`config.mk`:
```
export PLATFORM = asap7
export DESIGN_NAME = fifo_pack_reader
export DESIGN_NICKNAME = d
export VERILOG_FILES = /design/src/rtl/fifo_pack_reader.sv
export SDC_FILE = /design/constraint.sdc
export NUM_CORES = 1
export LEC_CHECK = 0
export BUFFER_PORTS_ARGS = -buffer_cell BUFx2_ASAP7_75t_R
export CORE_MARGIN = 1.5
export CORE_UTILIZATION = 30
export CORNER = BC
export DETAILED_ROUTE_END_ITERATION = 6
export SLEW_MARGIN = 15
export SYNTH_ARGS = -nofsm -noshare
export SYNTH_HDL_FRONTEND = slang
export SYNTH_SLANG_ARGS = --single-unit
```
`constraint.sdc`:
```
# times in ps, capacitances in fF
create_clock -name read_clk -period 230 [get_ports read_clk]
set_input_delay 46 -clock read_clk [delete_from_list [all_inputs] [get_ports read_clk]]
set_output_delay 46 -clock read_clk [all_outputs]
set_load 1 [all_outputs]
```
`src/rtl/fifo_pack_reader.sv`:
```
// fifo_pack_reader: drains a FIFO read port and packs PACK consecutive words into one wide valid/ready word.
// Latency: read strobe -> capture 1 cycle; completed pack register -> m_valid on the following cycle.
// Backpressure: m_ready low holds m_data/m_keep; packing continues up to PACK words, then reads stop.
module fifo_pack_reader #(
  parameter int WIDTH = 8,
  parameter int PACK  = 4
) (
  input  logic                  read_clk,
  input  logic                  rst,
  input  logic                  fifo_empty,
  input  logic [WIDTH-1:0]      fifo_data,
  output logic                  fifo_read_en,
  input  logic                  flush,
  output logic [WIDTH*PACK-1:0] m_data,
  output logic [PACK-1:0]       m_keep,
  output logic                  m_valid,
  input  logic                  m_ready
);

  localparam int            CW   = $clog2(PACK) + 1;
  localparam logic [CW-1:0] FULL = CW'(PACK);

  logic [WIDTH*PACK-1:0] r_pack;
  logic [CW-1:0]         r_fill;
  logic                  r_inflight;
  logic                  r_flush_pending;
  logic [WIDTH*PACK-1:0] r_m_data;
  logic [PACK-1:0]       r_m_keep;
  logic                  r_m_valid;

  logic [CW-1:0]         w_occupied;
  logic                  w_read;
  logic                  w_complete;
  logic                  w_free;
  logic                  w_handoff;
  logic [PACK-1:0]       w_keep;
  logic [WIDTH*PACK-1:0] w_pack_masked;

  // Read gating, hand-off decision, and the lane mask of the word about to leave
  always_comb begin
    w_occupied    = r_fill + CW'(r_inflight);
    w_read        = !fifo_empty && !r_flush_pending && (w_occupied < FULL);
    w_complete    = (r_fill == FULL) || (r_flush_pending && (r_fill != '0) && !r_inflight);
    w_free        = !r_m_valid || m_ready;
    w_handoff     = w_complete && w_free;
    w_keep        = '0;
    w_pack_masked = '0;
    for (int i = 0; i < PACK; i++) begin
      // Lanes at or beyond the fill count may hold stale words from the previous pack.
      w_keep[i] = (CW'(i) < r_fill);
      if (w_keep[i]) begin
        w_pack_masked[i*WIDTH +: WIDTH] = r_pack[i*WIDTH +: WIDTH];
      end
    end
  end

  // Pack register, fill count, in-flight tracking and flush request
  always_ff @(posedge read_clk or posedge rst) begin
    if (rst) begin
      r_pack          <= '0;
      r_fill          <= '0;
      r_inflight      <= 1'b0;
      r_flush_pending <= 1'b0;
    end else begin
      r_inflight <= w_read;
      // A capture cannot coincide with a hand-off: fill+inflight never exceeds PACK.
      if (w_handoff) begin
        r_fill <= '0;
      end else if (r_inflight) begin
        r_fill <= r_fill + CW'(1);
      end
      for (int i = 0; i < PACK; i++) begin
        if (r_inflight && (r_fill == CW'(i))) begin
          r_pack[i*WIDTH +: WIDTH] <= fifo_data;
        end
      end
      // A flush landing on the hand-off cycle refers to the word already leaving.
      if (w_handoff) begin
        r_flush_pending <= 1'b0;
      end else if (flush && (w_occupied != '0)) begin
        r_flush_pending <= 1'b1;
      end
    end
  end

  // Output register: loads on hand-off, holds while stalled, drops valid on acceptance
  always_ff @(posedge read_clk or posedge rst) begin
    if (rst) begin
      r_m_data  <= '0;
      r_m_keep  <= '0;
      r_m_valid <= 1'b0;
    end else if (w_handoff) begin
      r_m_data  <= w_pack_masked;
      r_m_keep  <= w_keep;
      r_m_valid <= 1'b1;
    end else if (m_ready) begin
      r_m_valid <= 1'b0;
    end
  end

  assign fifo_read_en = w_read;
  assign m_data       = r_m_data;
  assign m_keep       = r_m_keep;
  assign m_valid      = r_m_valid;

endmodule

```
==> flow_metrics.tcl, run 1 <==
set metrics [dict create \
    outcome "completed" \
    vias_per_cell 6.173 \
    design.core.area_um2 170.8 \
    cts.sinks 74 \
    antenna_left 0 \
    die_y_um 16.21 \
    combPwrFrac 0.488 \
    preCtsSetupSlack_ps 33.42 \
    min_period_ps 224.0 \
    worst_pin_slew_ps 93.82 \
    design_area_um2 62.68 \
    clkTransAtPathRegs_ps 16 \
    vdd_drop_max_mv 8.473 \
    htreeDepth 3 \
    p_sw_w 0.0008609 \
    rr_startpoint "r_fill[0]" \
    n_antenna_cell 0 \
    relSlewSlack 0.7068 \
    reg2reg_to "m_data[5]" \
    yosysTopAreaCellShare 0.5356 \
    grt_max_degree 30 \
    io_buffers 50 \
    numCtsBuffers 9 \
    wl_m2_um 388 \
    ys_seq_area_frac 0.5356 \
    p_sw_frac 0.3529 \
    crit_fanout 3 \
    overflow 0 \
    synth_seq_cells 74 \
    syn2layout_area_growth_pct 19.68 \
    first_global_vias 3149 \
    setup_tns_ps 0 \
    cts_tree "built" \
    grt_pass1_wl_mm 1.630 \
    leakage_nw 27.39 \
    clock_path_buffers 2 \
    dr.pass1.iters 4 \
    ys_types 25 \
    top_layer_used "M5" \
    ctsHoldBuffers 0 \
    initial_core_util 0.3067 \
    seq_power_share 0.390 \
    rsz0062_at_grt "true" \
    ys.flop_type "DFFASRHQNx1" \
    synth_top_area_cell "DFFASRHQNx1" \
    placed_cell_area_um2 60.99 \
    die_x_um 16.21 \
    drive_gt1_frac 0.3262 \
    endpoint_kind "output pin" \
    route.m4.wl_um 88 \
    drv_slew 0 \
    dp.cells 549 \
    internal_power_w 0.001579 \
    fin_skew_ps 2.832 \
    gp_congestion 0.5220 \
    setup_viol 0 \
    io_pins 51 \
    critPathLaunchType "register" \
    wl_per_cell_um 1.825 \
    cts_root_buf "BUFx4" \
    routed_wl_mm 1.031 \
    p_clk_frac 0.122 \
    syn-instance-count 342 \
    cap_violations 0 \
    clock.fmax_ghz 4.465 \
    final_nets 480 \
    m3_wirelength_um 524 \
    timing.final.ws_setup_ps 6.016 \
    hp-class "input port to async pin" \
    cp.required_ps 184 \
    async_reset_ff_frac 1.000 \
    synth_most_common_cell "DFFASRHQNx1" \
    initialDrtViolationCount 160 \
    vias 3488 \
    final_cells 565 \
    row_count 48 \
    dp_hpwl_um 769.8 \
    netlist_top_cells_count "74 x DFFASRHQNx1, 62 x INVx1, 53 x OA21x2" \
    critPathKind "register to output pin" \
    drc 0 \
    track_usage 0.04901 \
    synth_warnings 1 \
    reg2reg_depth 6 \
    r2r_slack_ps 34 \
    cellPowerDensity_mw_per_mm2 38930 \
    die-area_um2 262.8 \
    netlist_area_um2 52.37 \
    cp.arrival_ps 178 \
    synthesis.area_per_instance_um2 0.1531 \
    finalCritPeriodShare 0.9738 \
    insertion_delay_ps 47 \
    ys_top_cells_by_area "DFFASRHQNx1 54%, OA21x2 10%, AO221x1 8.9%, NAND2x1 5.5%, INVx1 5.2%" \
    finalHoldViolations 0 \
]
-- through the flow --
step	power, W	hold WS [ps]	util
finish	0.002440	9.843	0.3671
global route	0.002538	7.884	0.3671
CTS	0.002452	8.777	0.3665
detailed placement	0.002153	37.42	0.3572
global placement	0.002141	37.55	0.3572
floorplan	0.001955	36.03	-
-- cells in the final DEF, fill, tap and decap left out, types with 5 or more instances in the layout --
| cell type | Yosys | final |
|---|---|---|
| INVx1 | 62 | 61 |
| AO221x1 | 32 | 32 |
| DFFASRHQNx1 | 74 | 74 |
| AO21x1 | 9 | 9 |
| OAI21x1 | 17 | 17 |
| TIEHIx1 | 1 | 74 |
| OA21x2 | 53 | 53 |
| NAND2x1 | 33 | 33 |
| OR2x2 | 9 | 9 |
| BUFx2 | 19 | 51 |
| OR4x1 | 5 | 5 |
| BUFx3 | 5 | 21 |
| BUFx4 | 0 | 9 |
-- cell type report --
type / instances / area, um2
flip-flops and latches: 74 / 28.05
multi-input cells: 175 / 18.90
fillers: 845 / 108.1
tie cells: 74 / 3.237
repair buffers: 71 / 5.555
inverters: 62 / 2.726
well taps: 96 / 2.799
clock buffers: 13 / 1.414
-- worst max-delay path by stage --
stage / slack, ps / end / from
floorplan: 51 / m_data[0] / rst
global placement: 36 / fifo_read_en / r_fill[0]
detailed placement: 33 / r_pack[8] / r_fill[0]
CTS: 3 / fifo_read_en / r_inflight
global route: -1 / fifo_read_en / r_inflight
finish: 6 / fifo_read_en / r_fill[0]
-- sequential cells by signal (all words and copies together), names as in the netlist --
register	count
r_fill	3
r_pack	32
m_data	32
r_inflight	1
r_flush_pending	1
m_keep	4
m_valid	1
-- cell families after synthesis --
group | after synthesis | synth area share
AO/OA/AOI/OAI | 114 | 0.2519
flip-flops | 74 | 0.5356
other | 1 | 0.0008352
AND/OR/NAND/NOR | 59 | 0.1027
XOR/XNOR | 2 | 0.006125
buffers and inverters | 92 | 0.1027
-- power by group through the flow --
| stage | registers [W] | logic (W) | clock network (W) |
|---|---|---|---|
| 2_1_floorplan | 0.000945 | 0.00101 | 0 |
| 3_3_place_gp | 0.000974 | 0.00117 | 0 |
| 3_5_place_dp | 0.000976 | 0.00118 | 0 |
| 4_1_cts | 0.000953 | 0.00120 | 0.000300 |
| 5_1_grt | 0.000964 | 0.00126 | 0.000315 |
| 6_report | 0.000951 | 0.00119 | 0.000297 |
-- critical path, stage by stage (launching register included) --
cell and delay (ps):
DFFASRHQNx1 44, OR3x1 28, XNOR2x2 24, AND3x1 21, BUFx3 14
-- timing repair --
item                       CTS  global route
setup buffers                2             1
pin swaps                    0             3
gates cloned                 0             0
setup endpoints to repair    1             1
gates resized for setup      0             1
-- metal layers --
| metal | GRT usage | up-vias |
|---|---|---|
| M7 | 0 | - |
| M6 | 0 | 0 |
| M5 | 0.01693 | 0 |
| M4 | 0.01518 | 39 |
| M3 | 0.09869 | 203 |
| M2 | 0.1082 | 1939 |
| M1 | - | 1307 |
Note: power is estimated with default switching activity, not from simulation.
==> inputs of run 2 (changes only) <==
--- a/config.mk
+++ b/config.mk
@@ -10,6 +10,7 @@
 export CORE_UTILIZATION = 30
 export CORNER = BC
 export DETAILED_ROUTE_END_ITERATION = 6
+export REMOVE_ABC_BUFFERS = 1
 export SLEW_MARGIN = 15
 export SYNTH_ARGS = -nofsm -noshare
 export SYNTH_HDL_FRONTEND = slang
==> constraint.sdc (replaced) <==
# times in ps, capacitances in fF
create_clock -name read_clk -period 230 [get_ports read_clk]
set_input_delay 46 -clock read_clk [delete_from_list [all_inputs] [get_ports read_clk]]
set_output_delay 46 -clock read_clk [all_outputs]
set_load 5 [all_outputs]
==> run 2 against run 1 <==
Net effect: non-clock buffer count grew 3; clock skew shrank 0.15 ps; design area grew 0.95%; hold slack gained 2.8 ps; total power grew 8.3%; largest cell class unchanged; largest power group unchanged.
==> flow_metrics.tcl, run 2 (synthesis gave the netlist of run 1 again) <==
set metrics [dict create \
    drc 0 \
    finalHoldViolations 0 \
    insertion_delay_ps 47 \
    fin_hold_ws_ps 12.62 \
    crit_fanout 2 \
    cellPowerDensity_mw_per_mm2 41740 \
    cts_root_buf "BUFx4" \
    first_global_vias 3205 \
    io_pins 51 \
    cap_violations 0 \
    initial_core_util 0.3067 \
    gp_congestion 0.5247 \
    leakage_nw 27.92 \
    row_count 48 \
    ctsHoldBuffers 0 \
    overflow 0 \
    layout_common_cells "74 x DFFASRHQNx1, 74 x TIEHIx1, 61 x INVx1, 53 x OA21x2, 50 x BUFx2" \
    slowest_delay_ps 45 \
    rsz0062_at_grt "true" \
    numCtsBuffers 9 \
    cts.sinks 74 \
    grt_pass1_wl_mm 1.675 \
    die_y_um 16.21 \
    hp-class "input port to register" \
    initialDrtViolationCount 125 \
    drv_slew 0 \
    vias 3490 \
    clock.fmax_ghz 4.410 \
    dr.pass1.iters 6 \
    grt_max_degree 38 \
    fin_skew_ps 2.680 \
    cp.required_ps 184 \
    setup_tns_ps 0 \
    final_nets 483 \
    worst_pin_slew_ps 105.9 \
    die-area_um2 262.8 \
    io_buffers 50 \
    wl_per_cell_um 1.865 \
    endpoint_kind "output pin" \
    outcome "completed" \
    routed_wl_mm 1.065 \
    critPathKind "register to output pin" \
    cts_tree "built" \
    htreeDepth 3 \
    drive_gt1_frac 0.3347 \
    min_period_ps 226.8 \
    track_usage 0.05064 \
    n_antenna_cell 0 \
    dp_hpwl_um 744.9 \
    vias_per_cell 6.112 \
    die_x_um 16.21 \
    design.core.area_um2 170.8 \
    cp.arrival_ps 181 \
    relSlewSlack 0.6690 \
    clock_path_buffers 2 \
    clkTransAtPathRegs_ps 18 \
    cp_cell_sequence "OR3x1 -> XNOR2x2 -> AND3x1 -> BUFx3" \
    path_delay_family "simple AND/OR/NAND/NOR gates" \
    antenna_left 0 \
    vdd_drop_max_mv 6.717 \
    p_total_w 0.002641 \
    slowest_stage "DFFASRHQNx1" \
    finalCritPeriodShare 0.9860 \
    critPathLaunchType "register" \
    syn2layout_area_growth_pct 20.82 \
    setup_viol 0 \
    path_buf_inv 1 \
]
## run 2: what timing repair did
item | in CTS | in global routing
pin swaps | 3 | 3
resized for setup | 1 | 0
gates cloned | 0 | 0
setup endpoints to repair | 1 | 1
setup buffers | 3 | 1
## run 2: worst paths after layout
path	from	slack, ps	end	cells after the start
max in group asynchronous	rst	153	r_pack[9]	3
min in group asynchronous	rst	13	m_data[4]	2
min reg2reg	m_data[20]	38	m_data[20]	1
max reg2reg	r_fill[1]	24	m_data[0]	7
min	fifo_empty	13	r_inflight	3
max	r_fill[1]	3	fifo_read_en	4
## run 2: final cells by class
class,count,area (um2)
clock buffers,12,1.400
tie cells,74,3.237
well taps,96,2.799
repair buffers,74,5.876
multi-input cells,175,18.90
inverters,62,2.726
flip-flops and latches,74,28.05
clock inverters,4,0.2916
fillers,859,107.5
## run 2: where the power goes
part	switching [W]	total [W]	internal (W)	leakage, nW
Clock	0.000172	0.000328	0.000156	1.30
Combinational	0.000723	0.00136	0.000642	18.0
Sequential	0.000142	0.000948	0.000806	8.59
Total	0.00104	0.00264	0.00160	27.9
## run 2: metal layers
layer / GRT usage / up-vias / wire (um)
M4: 0.01622 / 41 / 106
M6: 0 / 0 / 0
M3: 0.09720 / 216 / 519
M2: 0.1164 / 1917 / 404
M1: - / 1316 / -
M7: 0 / - / 0
M5: 0.01817 / 0 / 35
## run 2: stage by stage
| step | instances | setup WS [ps] | util | instance area, um2 |
|---|---|---|---|---|
| 2_1_floorplan | 385 | -73.58 | - | 52.90 |
| 3_3_place_gp | 551 | 33.77 | 0.3585 | 61.22 |
| 3_5_place_dp | 551 | 29.19 | 0.3585 | 61.22 |
| 4_1_cts | 570 | -2.248 | 0.3700 | 63.19 |
| 5_1_grt | 571 | -4.479 | 0.3706 | 63.28 |
| 6_report | 571 | 3.222 | 0.3706 | 63.28 |
## run 2: worst reg2reg max path, stage by stage, from the launching register on
cell and delay (ps):
DFFASRHQNx1 45, BUFx3 20, BUFx3 17, NAND2x2 11
OR2x2 17, BUFx3 34, AO221x1 32, OA21x2 16
==> inputs of run 3 (changes only) <==
--- a/config.mk
+++ b/config.mk
@@ -5,11 +5,11 @@
 export SDC_FILE = /design/constraint.sdc
 export NUM_CORES = 1
 export LEC_CHECK = 0
-export BUFFER_PORTS_ARGS = -buffer_cell BUFx2_ASAP7_75t_R
 export CORE_MARGIN = 1.5
 export CORE_UTILIZATION = 30
 export CORNER = BC
 export DETAILED_ROUTE_END_ITERATION = 6
+export DONT_BUFFER_PORTS = 1
 export REMOVE_ABC_BUFFERS = 1
 export SLEW_MARGIN = 15
 export SYNTH_ARGS = -nofsm -noshare
==> run 3 against run 2 <==
Net effect: cell count down 7.5%; clock skew up 0.61 ps; sequential cell count unchanged; via count down 5.1%; fmax up 2.5%.
==> flow_metrics.tcl, run 3 (synthesis gave the netlist of run 1 again) <==
set metrics [dict create \
    reg2reg_to "m_data[5]" \
    fin_hold_ws_ps 7.398 \
    overflow 0 \
    wl_per_cell_um 2.028 \
    numCtsBuffers 9 \
    cp.arrival_ps 175 \
    layout_common_cells "74 x DFFASRHQNx1, 74 x TIEHIx1, 61 x INVx1, 53 x OA21x2, 33 x NAND2x1" \
    grt_busiest_layer "M2" \
    endpoint_kind "output pin" \
    relSlewSlack 0.6757 \
    drive_gt1_frac 0.2708 \
    clkTransAtPathRegs_ps 17 \
    use_m4 0.02589 \
    cts_root_buf "BUFx4" \
    final_cells 528 \
    rsz0062_at_grt "false" \
    htreeDepth 3 \
    r2r_slack_ps 21 \
    setup_viol 0 \
    cellPowerDensity_mw_per_mm2 41710 \
    cts_tree "built" \
    grt_pass1_wl_mm 1.653 \
    io_buffers 0 \
    drv_slew 0 \
    syn2layout_area_growth_pct 14.87 \
    worst_pin_slew_ps 103.8 \
    m2_usage 0.1132 \
    die_y_um 16.21 \
    cap_violations 0 \
    insertion_delay_ps 48 \
    critPathKind "register to output pin" \
    routed_wl_mm 1.071 \
    dr.pass1.iters 4 \
    initialDrtViolationCount 143 \
    io_pins 51 \
    die_x_um 16.21 \
    vdd_drop_max_mv 7.908 \
    antenna_left 0 \
    first_global_vias 3045 \
    dp.cells 498 \
    vias 3311 \
    finalCritPeriodShare 0.9620 \
    outcome "completed" \
    use_m3 0.09333 \
    min_from "m_ready" \
    finalHoldViolations 0 \
    final_nets 441 \
    track_usage 0.05033 \
    leakage_nw 25.48 \
    vias_per_cell 6.271 \
    min_period_ps 221.3 \
    hold_path_depth 2 \
    n_antenna_cell 0 \
    p_total_w 0.002509 \
    reg2reg_depth 6 \
    gp_congestion 0.5319 \
    min_to "m_valid" \
    die-area_um2 262.8 \
    fin_util 0.3523 \
    grt_max_degree 38 \
    design.core.area_um2 170.8 \
    cp.required_ps 184 \
    row_count 48 \
    setup_tns_ps 0 \
    crit_fanout 3 \
    dp_hpwl_um 755.4 \
    hp-class "input port to register" \
    critPathLaunchType "register" \
    clock.fmax_ghz 4.520 \
    clock_path_buffers 2 \
    initial_core_util 0.3067 \
    fin_skew_ps 3.289 \
    cts.sinks 74 \
    drc 0 \
    rr_startpoint "r_fill[1]" \
]
[run 3: layout make-up]
| type | count | area [um2] |
|---|---|---|
| fillers | 845 | 110.6 |
| flip-flops and latches | 74 | 28.05 |
| multi-input cells | 175 | 19.01 |
| tie cells | 74 | 3.237 |
| well taps | 96 | 2.799 |
| repair buffers | 32 | 2.741 |
| inverters | 62 | 2.726 |
| clock buffers | 11 | 1.268 |
| clock inverters | 4 | 0.3208 |
[run 3: repair_timing]
action                                 CTS  global route
setup buffers                            3             1
endpoints found under the hold margin   39             3
pin swaps                                3             3
setup endpoints to repair                1             1
resized for setup                        2             0
hold buffers                            11             1
[run 3: where the power goes]
part / switching (W) / internal [W] / total [W] / leakage [nW]
logic: 0.000698 / 0.000546 / 0.00124 / 15.7
registers: 0.000144 / 0.000806 / 0.000950 / 8.59
clock network: 0.000173 / 0.000142 / 0.000315 / 1.22
total: 0.00101 / 0.00149 / 0.00251 / 25.5
[run 3: how the worst max path moves through the flow]
stage,from,endpoint,slack [ps],depth (start not counted)
after detailed placement,r_fill[1],m_data[0],28,6
final,r_fill[1],fifo_read_en,9,3
after floorplan,r_fill[1],m_data[0],-74,4
after global routing,r_fill[1],fifo_read_en,0.3,3
after CTS,r_fill[1],fifo_read_en,-0.3,4
after global placement,r_fill[1],m_data[0],30,6
[run 3: layer usage]
metal  vias up  wire [um]
M1        1231          -
M2        1879        433
M3         163        501
M4          38        103
M5           0         32
M6           0          0
M7           -          0
[run 3: per-stage QoR]
step                worst slack (ps)  cell area (um2)
floorplan                     -73.58            52.90
global placement               30.13            57.31
detailed placement             28.47            57.31
CTS                          -0.2587            60.08
global route                  0.2648            60.16
finish                         8.738            60.16
[run 3: critical path, cell delays in order (launching register included)]
cell	delay, ps
DFFASRHQNx1	48
OR3x1	29
XNOR2x2	25
AND3x4	25
